==> src/rtl/seq_pkg.sv <==
// Shared types and constants for the instruction sequencer: ISA opcodes,
// controller states, decoded instruction classes, write-data selects and field positions.
package seq_pkg;

  typedef enum logic [2:0] {
    OP_STORE = 3'b000,
    OP_LOAD  = 3'b001,
    OP_ADD   = 3'b010,
    OP_BEQ   = 3'b101,
    OP_STOP  = 3'b111
  } opcode_e;

  typedef enum logic [2:0] {
    S_IDLE   = 3'd0,
    S_FETCH  = 3'd1,
    S_DECODE = 3'd2,
    S_EXEC   = 3'd3,
    S_MEMWB  = 3'd4,
    S_HALT   = 3'd5
  } state_e;

  // Opcode 001 splits on bit 12, so the decoder reports a class rather than a raw opcode.
  typedef enum logic [2:0] {
    CLS_NOP     = 3'd0,
    CLS_STORE   = 3'd1,
    CLS_LDI     = 3'd2,
    CLS_LDM     = 3'd3,
    CLS_ADD     = 3'd4,
    CLS_BEQ     = 3'd5,
    CLS_STOP    = 3'd6,
    CLS_ILLEGAL = 3'd7
  } instr_class_e;

  localparam logic [1:0] WSEL_IMM = 2'd0;
  localparam logic [1:0] WSEL_DM  = 2'd1;
  localparam logic [1:0] WSEL_ADD = 2'd2;

  localparam int OPC_LSB = 13;
  localparam int LDI_BIT = 12;
  localparam int TGT_LSB = 8;
  localparam int RD_LSB  = 8;
  localparam int RA_LSB  = 4;
  localparam int RB_LSB  = 0;
  localparam int IMM_LSB = 0;

endpackage

==> src/rtl/instr_decoder.sv <==
// Combinational field decode of the latched instruction word: class, register and
// memory addresses, immediate, write-data select and branch target.
module instr_decoder
  import seq_pkg::*;
(
  input  logic [15:0] ir_i,
  output logic [2:0]  cls_o,
  output logic [3:0]  ra_a_o,
  output logic [3:0]  ra_b_o,
  output logic [3:0]  wa_o,
  output logic [3:0]  dm_addr_o,
  output logic [7:0]  imm_o,
  output logic [1:0]  wsel_o,
  output logic [4:0]  target_o
);

  instr_class_e cls_s;

  always_comb begin
    cls_s = CLS_NOP;
    case (ir_i[OPC_LSB +: 3])
      OP_STORE: cls_s = CLS_STORE;
      OP_LOAD:  cls_s = ir_i[LDI_BIT] ? CLS_LDI : CLS_LDM;
      OP_ADD:   cls_s = CLS_ADD;
      OP_BEQ:   cls_s = CLS_BEQ;
      OP_STOP:  cls_s = CLS_STOP;
      default:  cls_s = CLS_ILLEGAL;
    endcase
  end

  always_comb begin
    wsel_o = WSEL_IMM;
    case (cls_s)
      CLS_LDI: wsel_o = WSEL_IMM;
      CLS_LDM: wsel_o = WSEL_DM;
      CLS_ADD: wsel_o = WSEL_ADD;
      default: wsel_o = WSEL_IMM;
    endcase
  end

  // Store reads its data register from the low nibble; load-memory writes to it.
  assign cls_o     = cls_s;
  assign ra_a_o    = (cls_s == CLS_STORE) ? ir_i[RB_LSB +: 4] : ir_i[RA_LSB +: 4];
  assign ra_b_o    = ir_i[RB_LSB +: 4];
  assign wa_o      = (cls_s == CLS_LDM) ? ir_i[RB_LSB +: 4] : ir_i[RD_LSB +: 4];
  assign dm_addr_o = ir_i[RA_LSB +: 4];
  assign imm_o     = ir_i[IMM_LSB +: 8];
  assign target_o  = ir_i[TGT_LSB +: 5];

endmodule

==> src/rtl/instruction_sequencer.sv <==
// Fetch/decode/execute controller for the 32 x 16-bit instruction memory.
// Define ILLEGAL_OP_TRAP_EN to halt with trap=1 on opcodes 011/100/110 (otherwise NOPs).
module instruction_sequencer
  import seq_pkg::*;
(
  input  logic        clk,
  input  logic        reset,
  input  logic        start,
  input  logic [15:0] instr,
  output logic [4:0]  pc,
  output logic [3:0]  rf_ra_a,
  output logic [3:0]  rf_ra_b,
  input  logic [15:0] rf_rd_a,
  input  logic [15:0] rf_rd_b,
  output logic        rf_we,
  output logic [3:0]  rf_wa,
  output logic [1:0]  rf_wsel,
  output logic [7:0]  imm,
  output logic        dm_we,
  output logic [3:0]  dm_addr,
  output logic        busy,
  output logic        halted
`ifdef ILLEGAL_OP_TRAP_EN
  ,
  output logic        trap
`endif
);

  state_e      state_q, state_d;
  logic [4:0]  pc_q, pc_d;
  logic [15:0] ir_q, ir_d;
  logic        rf_we_q, rf_we_d;
  logic        dm_we_q, dm_we_d;
  logic [3:0]  rf_wa_q, rf_wa_d;
  logic [3:0]  rf_ra_a_q, rf_ra_a_d;
  logic [3:0]  rf_ra_b_q, rf_ra_b_d;
  logic [3:0]  dm_addr_q, dm_addr_d;
  logic [7:0]  imm_q, imm_d;
  logic [1:0]  rf_wsel_q, rf_wsel_d;
  logic        busy_q, busy_d;
  logic        halted_q, halted_d;
`ifdef ILLEGAL_OP_TRAP_EN
  logic        trap_q, trap_d;
`endif

  logic [2:0]  dec_cls_s;
  logic [3:0]  dec_ra_a_s, dec_ra_b_s, dec_wa_s, dec_dm_addr_s;
  logic [7:0]  dec_imm_s;
  logic [1:0]  dec_wsel_s;
  logic [4:0]  dec_target_s;
  logic [4:0]  pc_inc_s;

  instr_decoder u_dec (
    .ir_i      (ir_q),
    .cls_o     (dec_cls_s),
    .ra_a_o    (dec_ra_a_s),
    .ra_b_o    (dec_ra_b_s),
    .wa_o      (dec_wa_s),
    .dm_addr_o (dec_dm_addr_s),
    .imm_o     (dec_imm_s),
    .wsel_o    (dec_wsel_s),
    .target_o  (dec_target_s)
  );

  assign pc_inc_s = pc_q + 5'd1;

  always_comb begin
    state_d   = state_q;
    pc_d      = pc_q;
    ir_d      = ir_q;
    rf_we_d   = 1'b0;
    dm_we_d   = 1'b0;
    rf_wa_d   = rf_wa_q;
    rf_ra_a_d = rf_ra_a_q;
    rf_ra_b_d = rf_ra_b_q;
    dm_addr_d = dm_addr_q;
    imm_d     = imm_q;
    rf_wsel_d = rf_wsel_q;
`ifdef ILLEGAL_OP_TRAP_EN
    trap_d    = trap_q;
`endif
    case (state_q)
      S_IDLE, S_HALT: begin
        if (start) begin
          state_d = S_FETCH;
          pc_d    = 5'd0;
`ifdef ILLEGAL_OP_TRAP_EN
          trap_d  = 1'b0;
`endif
        end else begin
          state_d = state_q;
        end
      end
      S_FETCH: begin
        ir_d    = instr;
        state_d = S_DECODE;
      end
      // Strobes are registered here so they are high exactly during EXEC.
      S_DECODE: begin
        rf_ra_a_d = dec_ra_a_s;
        rf_ra_b_d = dec_ra_b_s;
        dm_addr_d = dec_dm_addr_s;
        rf_wa_d   = dec_wa_s;
        imm_d     = dec_imm_s;
        rf_wsel_d = dec_wsel_s;
        rf_we_d   = (dec_cls_s == CLS_LDI) || (dec_cls_s == CLS_ADD);
        dm_we_d   = (dec_cls_s == CLS_STORE);
        state_d   = S_EXEC;
      end
      S_EXEC: begin
        state_d = S_FETCH;
        pc_d    = pc_inc_s;
        case (dec_cls_s)
          CLS_LDM: begin
            state_d = S_MEMWB;
            pc_d    = pc_q;
            rf_we_d = 1'b1;
          end
          CLS_STOP: begin
            state_d = S_HALT;
            pc_d    = pc_q;
          end
          CLS_BEQ: begin
            if (rf_rd_a == rf_rd_b) begin
              pc_d = dec_target_s;
            end else begin
              pc_d = pc_inc_s;
            end
          end
          CLS_ILLEGAL: begin
`ifdef ILLEGAL_OP_TRAP_EN
            state_d = S_HALT;
            pc_d    = pc_q;
            trap_d  = 1'b1;
`else
            pc_d    = pc_inc_s;
`endif
          end
          default: pc_d = pc_inc_s;
        endcase
      end
      S_MEMWB: begin
        state_d = S_FETCH;
        pc_d    = pc_inc_s;
      end
      default: state_d = S_IDLE;
    endcase
    busy_d   = (state_d != S_IDLE) && (state_d != S_HALT);
    halted_d = (state_d == S_HALT);
  end

  // State and registered outputs.
  always_ff @(posedge clk) begin
    if (reset) begin
      state_q   <= S_IDLE;
      pc_q      <= 5'd0;
      ir_q      <= 16'd0;
      rf_we_q   <= 1'b0;
      dm_we_q   <= 1'b0;
      rf_wa_q   <= 4'd0;
      rf_ra_a_q <= 4'd0;
      rf_ra_b_q <= 4'd0;
      dm_addr_q <= 4'd0;
      imm_q     <= 8'd0;
      rf_wsel_q <= 2'd0;
      busy_q    <= 1'b0;
      halted_q  <= 1'b0;
`ifdef ILLEGAL_OP_TRAP_EN
      trap_q    <= 1'b0;
`endif
    end else begin
      state_q   <= state_d;
      pc_q      <= pc_d;
      ir_q      <= ir_d;
      rf_we_q   <= rf_we_d;
      dm_we_q   <= dm_we_d;
      rf_wa_q   <= rf_wa_d;
      rf_ra_a_q <= rf_ra_a_d;
      rf_ra_b_q <= rf_ra_b_d;
      dm_addr_q <= dm_addr_d;
      imm_q     <= imm_d;
      rf_wsel_q <= rf_wsel_d;
      busy_q    <= busy_d;
      halted_q  <= halted_d;
`ifdef ILLEGAL_OP_TRAP_EN
      trap_q    <= trap_d;
`endif
    end
  end

  // A reset arriving during EXEC/MEMWB suppresses the strobe in that same cycle.
  assign rf_we   = rf_we_q & ~reset;
  assign dm_we   = dm_we_q & ~reset;
  assign pc      = pc_q;
  assign rf_ra_a = rf_ra_a_q;
  assign rf_ra_b = rf_ra_b_q;
  assign rf_wa   = rf_wa_q;
  assign rf_wsel = rf_wsel_q;
  assign imm     = imm_q;
  assign dm_addr = dm_addr_q;
  assign busy    = busy_q;
  assign halted  = halted_q;
`ifdef ILLEGAL_OP_TRAP_EN
  assign trap    = trap_q;
`endif

endmodule
==> config.mk <==
export PLATFORM = asap7
export DESIGN_NAME = instruction_sequencer
export DESIGN_NICKNAME = d
export VERILOG_FILES = /design/src/rtl/seq_pkg.sv /design/src/rtl/instr_decoder.sv /design/src/rtl/instruction_sequencer.sv
export SDC_FILE = /design/constraint.sdc
export NUM_CORES = 1
export LEC_CHECK = 0
export BUFFER_PORTS_ARGS = -buffer_cell BUFx2_ASAP7_75t_R
export CELL_PAD_IN_SITES_DETAIL_PLACEMENT = 0
export CELL_PAD_IN_SITES_GLOBAL_PLACEMENT = 1
export CORE_MARGIN = 1
export CORE_UTILIZATION = 35
export CORNER = TC
export DETAILED_ROUTE_END_ITERATION = 10
export PLACE_DENSITY = 0.74
export SLEW_MARGIN = 20
export SYNTH_ARGS = -nofsm -noshare
export SYNTH_HDL_FRONTEND = slang
export SYNTH_SLANG_ARGS = --single-unit
==> constraint.sdc <==
# times in ps, capacitances in fF
create_clock -name clk -period 424 [get_ports clk]
set_input_delay 0 -clock clk [delete_from_list [all_inputs] [get_ports clk]]
set_output_delay 0 -clock clk [all_outputs]
set_load 0.5 [all_outputs]
==> results of run 1 <==
==> worst max-delay path, delay by kind of cell (launching register included) <==
family,cells,cell delay (ps)
AOI/OAI and AO/OA,2,101
and+or+nand+nor,1,88
DFF,1,87
buffers and inverters,1,26
==> final cells by class <==
| cell class | instances | area, um^2 |
|---|---|---|
| well taps | 74 | 2.16 |
| multi-input cells | 173 | 19.7 |
| fillers | 539 | 54.0 |
| clock buffers | 6 | 0.481 |
| flip-flops and latches | 46 | 13.4 |
| inverters | 34 | 1.52 |
| repair buffers | 138 | 10.1 |
| clock inverters | 2 | 0.146 |
==> layer usage <==
layer / up-vias / track usage
M1: 1178 / -
M2: 1485 / 0.145
M3: 174 / 0.111
M4: 41 / 0.0299
M5: 0 / 0.0249
M6: 0 / 0
M7: - / 0
==> per-stage QoR <==
stage                     worst slack [ps]  instances  hold slack, ps  cell area (um^2)
after floorplan                        167        279            19.4              36.6
after global placement                 114        413            35.7              43.0
after detailed placement               112        413            35.9              43.0
after CTS                              103        458           0.139              46.4
after global routing                  84.0        473           0.922              47.5
final                                 99.1        473            1.45              47.5
==> where the power goes <==
part | switching, mW | internal [mW]
registers | 0.0110 | 0.144
logic | 0.0353 | 0.0458
clock network | 0.0426 | 0.0183
total | 0.0890 | 0.208
==> cell families (layout without fill, tap and decap cells) <==
family	count (synthesis)	count (layout)	synth area share
compound gates	72	72	0.248
xor+xnor	19	19	0.0865
fa+ha+maj	1	1	0.00359
buf+inv	60	180	0.0957
flops	46	46	0.367
simple gates	81	81	0.200
==> synthesized netlist by cell type <==
master | n | area (um^2)
OA31x2 | 1 | 0.219
BUFx3 | 3 | 0.262
XNOR2x2 | 5 | 0.802
NAND2x1 | 31 | 2.71
AND4x2 | 1 | 0.117
AO221x1 | 1 | 0.146
AND3x1 | 10 | 0.875
OA21x2 | 5 | 0.510
XNOR2x1 | 8 | 1.40
OR4x1 | 5 | 0.510
BUFx2 | 22 | 1.60
AOI21x1 | 4 | 0.467
AOI211x1 | 8 | 1.40
DFFHQNx1 | 46 | 13.4
NOR2x1 | 6 | 0.525
XOR2x2 | 6 | 0.962
AOI22x1 | 2 | 0.292
AOI221x1 | 3 | 0.612
INVx1 | 32 | 1.40
BUFx4f | 1 | 0.117
AND2x2 | 1 | 0.0875
AO21x2 | 1 | 0.102
OR3x2 | 1 | 0.102
OR3x1 | 12 | 1.05
OR2x2 | 9 | 0.787
OA211x2 | 35 | 4.08
MAJx2 | 1 | 0.131
NOR2x2 | 1 | 0.146
INVx2 | 2 | 0.117
AO21x1 | 7 | 0.612
AND4x1 | 4 | 0.408
AO32x1 | 2 | 0.233
OAI22x1 | 1 | 0.146
OAI21x1 | 2 | 0.233
==> final timing paths <==
check / startpoint / end
hold reg to reg: rf_ra_a[1]$_SDFFE_PP0P_ / rf_ra_a[1]$_SDFFE_PP0P_
setup / recovery: state_q[1]$_SDFF_PP0_ / rf_wa[2]$_SDFFE_PP0P_
setup reg to reg: state_q[1]$_SDFF_PP0_ / rf_wa[2]$_SDFFE_PP0P_
hold / removal: instr[9] / ir_q[9]$_SDFFE_PP0P_
==> registers in the layout, indices dropped and copies added, names as in the netlist <==
| name | cells |
|---|---|
| busy | 1 |
| dm_addr | 4 |
| dm_we_q | 1 |
| halted | 1 |
| imm | 1 |
| ir_q | 16 |
| pc | 5 |
| rf_ra_a | 4 |
| rf_ra_b | 3 |
| rf_wa | 4 |
| rf_we_q | 1 |
| rf_wsel | 2 |
| state_q | 3 |
==> metrics.md, run 1 <==
| Metric | Value |
|---|---|
| Post-synthesis average cell area | 0.131 um^2 |
| CP Launch Type | flip-flop |
| Die ar. | 149 um^2 |
| Cell Area, Synth | 36.6 um^2 |
| Total negative setup slack | 0 ps |
| Num rows | 37 |
| Routed length on M4 | 81 um |
| Slew margin rel. | 0.358 |
| Sink Count | 46 |
| Diodes inserted | 0 |
| GRT overflow | 0 |
| Hold Buf Count CTS | 37 |
| Chip height | 12.2 um |
| First drt pass iteration count | 4 |
| Via count | 2878 |
| Post-Route WL | 772 um |
| Bufs on Longest Clock Path | 2 |
| Sequential share of the synthesized area | 0.367 |
| Commonest non-fill, non-tap cell in the layout | BUFx2 |
| Slew Viols, Final | 0 |
| Hold Crit Depth | 4 |
| Largest net degree at the start of global routing | 35 |
| Gr usage total | 0.0629 |
| Leakage | 40.5 nW |
| Clock root cell | BUFx2 |
| Worst ir drop on vdd | 1610 uV |
| Synth-to-Final Area Change | 29.7% |
| Reg-to-reg slack, setup | 99 ps |
| IO buf count | 85 |
| Post-synth cell types | 34 |
| Pwr Total | 297 uW |
| Core area | 101 um^2 |
| Crit path kind | reg -> reg |
| Routed wl M3 | 343 um |
| Status | finished clean |
| Total of max-cap violations | 0 |
| CP endpoint kind | flip-flop |
| Crit-path max FO | 29 |
| Gpl congestion | 0.552 |
| CP max stage cell | AND3x1 |
| Min-delay worst type | in -> reg |
| WP data required | 466 ps |
| Cells after Synth | 279 |
| CTS tree | done |
| # Post-CTS Setup Buffers | 0 |
| Initial DRC count | 60 |
| RSZ-0062 raised after global routing | no |
| H-tree depth | 2 |
| Fin nets | 449 |
| Die Width | 12.2 um |
| Antenna-violating nets left | 0 |
| Final period util | 0.766 |
| Register bit total from synthesis | 46 |
| I/O Pins | 86 |
| Vias per cell | 6.08 |
| PD cells | 6250 nW/um^2 |
| Arr. time, crit path | 367 ps |
| CP Cell Sequence | INVx2, AND3x1, OA211x2, AOI211x1 |
| Wl on M2 | 309 um |
| Synthesis Warnings | 1 |
| Final Hold Vio Count | 0 |
| Starting Density | 0.361 |
| DP HPWL | 563 um |
| Post-cts gate resize count | 0 |
| CTS clk-pin slew, worst paths | 43 ps |
| Crit path largest cell delay | 88 ps |
| FF-to-FF path depth | 4 |
| WL/cell | 1.63 um |
| Max Used Layer | M5 |
| Clock Skews | 5.41 ps |
| Global-route wire length before repair | 1240 um |
| Syn_nets | 330 |
| Total CTS buffers | 5 |
| Clk Latency, worst-skew pair | 58 ps |
| Residual DRC count | 0 |
| Worst-margin pin slew | 206 ps |
| Fmax | 3080 MHz |
| Share of cells above drive strength 1 | 0.539 |
| Setup violators final | 0 |
| Most frequent cells in the layout | 142 x BUFx2, 46 x DFFHQNx1, 35 x OA211x2 |
| Minimum clock period | 325 ps |
| Layout Utilization | 0.468 |
| Vias in the first global route | 2718 |
No activity file was read; power rests on OpenSTA's default activity.
==> inputs of run 2 (changes only) <==
--- a/config.mk
+++ b/config.mk
@@ -12,7 +12,7 @@
 export CORE_UTILIZATION = 35
 export CORNER = TC
 export DETAILED_ROUTE_END_ITERATION = 10
-export PLACE_DENSITY = 0.74
+export PLACE_DENSITY = 0.77
 export SLEW_MARGIN = 20
 export SYNTH_ARGS = -nofsm -noshare
 export SYNTH_HDL_FRONTEND = slang
==> constraint.sdc (replaced) <==
# times in ps, capacitances in fF
create_clock -name clk -period 280 [get_ports clk]
set_input_delay 0 -clock clk [delete_from_list [all_inputs] [get_ports clk]]
set_output_delay 0 -clock clk [all_outputs]
set_load 0.5 [all_outputs]
==> metrics.md, run 2 (synthesized netlist as in run 1, its figures left out) <==
| Metric | Value |
|---|---|
| Clock Skews | 5.25 ps (was 5.41 ps) |
| RSZ-0062 raised after global routing | no (unchanged) |
| Via count | 2755 (was 2878) |
| Global-route wire length before repair | 1240 um (about the same) |
| Final Cell Area | 47.3 um^2 (was 47.5 um^2) |
| Flop pwr share | 0.518 (was 0.521) |
| Psw | 131 uW (was 89.0 uW) |
| Min-delay worst type | in -> reg (unchanged) |
| Synth-to-Final Area Change | 29.4% (was 29.7%) |
| Clock root cell | BUFx2 (unchanged) |
| Chip height | 12.2 um (unchanged) |
| Num rows | 37 (unchanged) |
| WL/cell | 1.62 um (was 1.63 um) |
| Clock share of power | 0.194 (was 0.205) |
| Total of max-cap violations | 0 (unchanged) |
| Switching Share | 0.294 (was 0.300) |
| Total negative setup slack | 0 ps (unchanged) |
| Die ar. | 149 um^2 (unchanged) |
| Total CTS buffers | 5 (unchanged) |
| Biggest register | ir_q (unchanged) |
| PD cells | 9420 nW/um^2 (was 6250 nW/um^2) |
| Gpl congestion | 0.575 (was 0.552) |
| DP Area | 44.2 um^2 (was 43.0 um^2) |
| Slew margin rel. | 0.788 (was 0.358) |
| Minimum clock period | 250 ps (was 325 ps) |
| Slew Viols, Final | 0 (unchanged) |
| Largest net degree at the start of global routing | 32 (was 35) |
| Most frequent cells in the layout | 125 x BUFx2, 46 x DFFHQNx1, 35 x OA211x2 (was 142 x BUFx2, 46 x DFFHQNx1, 35 x OA211x2) |
| First drt pass iteration count | 3 (was 4) |
| Leakage | 41.4 nW (was 40.5 nW) |
| Share of cells above drive strength 1 | 0.533 (was 0.539) |
| Routed length on M4 | 72 um (was 81 um) |
| CP endpoint kind | flip-flop (unchanged) |
| Starting Density | 0.361 (unchanged) |
| Post-cts gate resize count | 0 (unchanged) |
| H-tree depth | 2 (unchanged) |
| Final Hold Vio Count | 0 (unchanged) |
| Core area | 101 um^2 (unchanged) |
| Routed wl M3 | 341 um (was 343 um) |
| Clk Latency, worst-skew pair | 56 ps (was 58 ps) |
| Non-filler cells in the finished layout | 468 (was 473) |
| Gate power share | 0.288 (was 0.274) |
| GRT overflow | 0 (unchanged) |
| Wl on M2 | 310 um (was 309 um) |
| Worst ir drop on vdd | 2850 uV (was 1610 uV) |
| Arr. time, crit path | 293 ps (was 367 ps) |
| Gr usage total | 0.0633 (was 0.0629) |
| Status | finished clean (unchanged) |
| Worst-margin pin slew | 67.9 ps (was 206 ps) |
| Setup violators final | 0 (unchanged) |
| Diodes inserted | 0 (unchanged) |
| Commonest non-fill, non-tap cell in the layout | BUFx2 (unchanged) |
| Die Width | 12.2 um (unchanged) |
| Placed cell count | 426 (was 413) |
| CP Launch Type | flip-flop (unchanged) |
| Bufs on Longest Clock Path | 2 (unchanged) |
| I/O Pins | 86 (unchanged) |
| Fin nets | 445 (was 449) |
| Hold Buf Count CTS | 34 (was 37) |
| # Post-CTS Setup Buffers | 0 (unchanged) |
| Final period util | 0.892 (was 0.766) |
| DP HPWL | 592 um (was 563 um) |
| Fmax | 4010 MHz (was 3080 MHz) |
| Residual DRC count | 0 (unchanged) |
| Max reg flops | 16 (unchanged) |
| Crit path kind | reg -> reg (unchanged) |
| Crit-path max FO | 5 (was 29) |
| CTS tree | done (unchanged) |
| Hold slack | 1.99 ps (was 1.45 ps) |
| Internal power | 315 uW (was 208 uW) |
| Vias in the first global route | 2746 (was 2718) |
| CTS clk-pin slew, worst paths | 41 ps (was 43 ps) |
| Post-Route WL | 760 um (was 772 um) |
| Vias per cell | 5.89 (was 6.08) |
| WP data required | 324 ps (was 466 ps) |
| IO buf count | 85 (unchanged) |
| Initial DRC count | 54 (was 60) |
| Sink Count | 46 (unchanged) |
| Antenna-violating nets left | 0 (unchanged) |
[run 2: cell count changes in the layout (fill, tap and decap cells not counted)]
cell and change:
BUFx3 +12, BUFx2 -17, BUFx6f +1, INVx3 -1
[run 2: worst paths after layout]
kind / from / to / slack, ps / cells past startpoint
worst min register to register: rf_wa[1]$_SDFFE_PP0P_ / rf_wa[1]$_SDFFE_PP0P_ / 56 / 1
worst min-delay path: instr[6] / ir_q[6]$_SDFFE_PP0P_ / 2 / 4
worst max-delay path: ir_q[14]$_SDFFE_PP0P_ / pc[4]$_SDFFE_PP0P_ / 30 / 6
worst max register to register: ir_q[14]$_SDFFE_PP0P_ / pc[4]$_SDFFE_PP0P_ / 30 / 6
[run 2: metrics by stage]
step,util,power (mW),worst slack (ps)
6_report,0.467,0.446,30.3
5_1_grt,0.467,0.461,21.4
4_1_cts,0.466,0.449,30.6
3_5_place_dp,0.436,0.361,35.4
3_3_place_gp,0.436,0.360,37.0
2_1_floorplan,-,0.326,22.9
[run 2: routing by layer]
metal,GRT usage,up-vias,part of all wire
M7,0,-,0
M6,0,0,0
M5,0.0243,0,0.046
M4,0.0278,41,0.095
M3,0.116,143,0.45
M2,0.143,1399,0.41
M1,-,1172,-
[run 2: layout make-up]
type / instances / area [um^2]
clock buffer: 6 / 0.481
clock inverter: 1 / 0.0729
fill: 533 / 54.1
inverter: 34 / 1.52
multi-input combinational: 173 / 19.7
sequential: 46 / 13.4
tap: 74 / 2.16
timing repair buffer: 134 / 10.0
[run 2: worst max-delay path, stage by stage, from the launching register on]
cell and delay [ps]:
DFFHQNx1 68, INVx2 18, OR4x1 49, OR2x2 29
OR4x1 37, AO21x1 22, AOI221x1 14
[run 2: power groups by stage]
stage	logic, mW	clock network, mW	registers, mW
global placement	0.120	0	0.240
detailed placement	0.121	0	0.240
global route	0.136	0.0927	0.232
finish	0.128	0.0867	0.231
CTS	0.129	0.0890	0.231
floorplan	0.0898	0	0.237
==> inputs of run 3 (changes only) <==
--- a/config.mk
+++ b/config.mk
@@ -6,13 +6,12 @@
 export NUM_CORES = 1
 export LEC_CHECK = 0
 export BUFFER_PORTS_ARGS = -buffer_cell BUFx2_ASAP7_75t_R
-export CELL_PAD_IN_SITES_DETAIL_PLACEMENT = 0
-export CELL_PAD_IN_SITES_GLOBAL_PLACEMENT = 1
 export CORE_MARGIN = 1
 export CORE_UTILIZATION = 35
 export CORNER = TC
 export DETAILED_ROUTE_END_ITERATION = 10
-export PLACE_DENSITY = 0.77
+export MAX_ROUTING_LAYER = M5
+export PLACE_DENSITY = 0.63
 export SLEW_MARGIN = 20
 export SYNTH_ARGS = -nofsm -noshare
 export SYNTH_HDL_FRONTEND = slang
==> metrics.md, run 3 (synthesized netlist as in run 1, its figures left out) <==
| Metric | Value |
|---|---|
| Leakage | 41.8 nW (was 41.4 nW) |
| PD cells | 9790 nW/um^2 (was 9420 nW/um^2) |
| Initial DRC count | 73 (was 54) |
| CTS tree | done (unchanged) |
| Die Width | 12.2 um (unchanged) |
| Post-cts gate resize count | 0 (unchanged) |
| Post-Route WL | 748 um (was 760 um) |
| Worst ir drop on vdd | 3060 uV (was 2850 uV) |
| Crit-path max FO | 4 (was 5) |
| Minimum clock period | 251 ps (was 250 ps) |
| Final period util | 0.895 (was 0.892) |
| Layout Utilization | 0.470 (was 0.467) |
| RSZ-0062 raised after global routing | no (unchanged) |
| Min-delay worst type | in -> reg (unchanged) |
| Largest net degree at the start of global routing | 34 (was 32) |
| Final Hold Vio Count | 0 (unchanged) |
| Share of cells above drive strength 1 | 0.534 (was 0.533) |
| First drt pass iteration count | 3 (unchanged) |
| Worst-margin pin slew | 115 ps (was 67.9 ps) |
| Residual DRC count | 0 (unchanged) |
| Total of max-cap violations | 0 (unchanged) |
| WP data required | 324 ps (about the same) |
| Synth-to-Final Area Change | 30.2% (was 29.4%) |
| Gpl congestion | 0.579 (was 0.575) |
| Clk Latency, worst-skew pair | 56 ps (about the same) |
| Status | finished clean (unchanged) |
| Gr usage total | 0.0798 (was 0.0633) |
| Clock root cell | BUFx2 (unchanged) |
| Slew Viols, Final | 0 (unchanged) |
| Sink Count | 46 (unchanged) |
| Die ar. | 149 um^2 (unchanged) |
| Vias in the first global route | 2671 (was 2746) |
| GRT overflow | 0 (unchanged) |
| Most frequent cells in the layout | 127 x BUFx2, 46 x DFFHQNx1, 35 x OA211x2 (was 125 x BUFx2, 46 x DFFHQNx1, 35 x OA211x2) |
| Antenna-violating nets left | 0 (unchanged) |
| DP HPWL | 596 um (was 592 um) |
| CP endpoint kind | flip-flop (unchanged) |
| CP Launch Type | flip-flop (unchanged) |
| Setup violators final | 0 (unchanged) |
| Bufs on Longest Clock Path | 2 (unchanged) |
| Via count | 2794 (was 2755) |
| # Post-CTS Setup Buffers | 0 (unchanged) |
| Num rows | 37 (unchanged) |
| WL/cell | 1.59 um (was 1.62 um) |
| Fin nets | 446 (was 445) |
| Arr. time, crit path | 294 ps (was 293 ps) |
| Commonest non-fill, non-tap cell in the layout | BUFx2 (unchanged) |
| Diodes inserted | 0 (unchanged) |
| I/O Pins | 86 (unchanged) |
| CTS clk-pin slew, worst paths | 41 ps (about the same) |
| Non-filler cells in the finished layout | 469 (was 468) |
| Core area | 101 um^2 (unchanged) |
| Clock Skews | 6.05 ps (was 5.25 ps) |
| Starting Density | 0.361 (unchanged) |
| Chip height | 12.2 um (unchanged) |
| Total negative setup slack | 0 ps (unchanged) |
| Global-route wire length before repair | 1210 um (was 1240 um) |
| IO buf count | 85 (unchanged) |
| Max reg flops | 16 (unchanged) |
| Biggest register | ir_q (unchanged) |
| Vias per cell | 5.96 (was 5.89) |
| Hold Buf Count CTS | 34 (unchanged) |
| Total CTS buffers | 5 (unchanged) |
| Fmax | 3990 MHz (was 4010 MHz) |
| Slew margin rel. | 0.640 (was 0.788) |
| Crit path kind | reg -> reg (unchanged) |
| Placed cell count | 425 (was 426) |
| H-tree depth | 2 (unchanged) |
[run 3: layer usage]
metal,track usage,share of wire,vias up,routed length (um)
M7,-,0,-,0
M6,-,0,0,0
M5,0.0265,0.052,0,39
M4,0.0198,0.079,42,59
M3,0.109,0.43,147,322
M2,0.146,0.44,1433,327
M1,-,-,1172,-
[run 3: power by group]
part / total, mW / switching [mW] / leakage, nW / internal [mW]
Combinational: 0.128 / 0.0565 / 30.6 / 0.0710
Sequential: 0.231 / 0.0135 / 10.3 / 0.217
Clock: 0.108 / 0.0596 / 0.955 / 0.0482
[run 3: critical path, stage by stage, from the launching register on]
cell and delay (ps):
DFFHQNx1 70, OR3x1 37, OA31x2 32, OR3x1 30, AO21x2 30, OR3x1 31
INVx1 9
[run 3: layout make-up]
type	instances	area (um^2)
Sequential cell	46	13.4
Timing Repair Buffer	135	10.1
Tap cell	74	2.16
Fill cell	528	53.8
Clock buffer	7	0.773
Multi-Input combinational cell	173	19.7
Inverter	34	1.52
[run 3: worst paths after layout]
check	startpoint	to	slack [ps]	cells past startpoint
setup / recovery	ir_q[15]$_SDFFE_PP0P_	halted$_SDFF_PP0_	29	6
hold / removal	instr[6]	ir_q[6]$_SDFFE_PP0P_	3	4
setup reg to reg	ir_q[15]$_SDFFE_PP0P_	halted$_SDFF_PP0_	29	6
hold reg to reg	rf_wa[2]$_SDFFE_PP0P_	rf_wa[2]$_SDFFE_PP0P_	57	1
[run 3: stage by stage]
stage	total power, mW	hold WS (ps)	setup WS (ps)	area [um^2]
3_3_place_gp	0.360	35.8	35.9	44.1
2_1_floorplan	0.326	19.4	22.9	36.6
6_report	0.466	3.21	29.3	47.6
4_1_cts	0.468	2.13	30.7	47.4
5_1_grt	0.481	0.200	21.2	47.6
3_5_place_dp	0.360	35.9	34.1	44.1
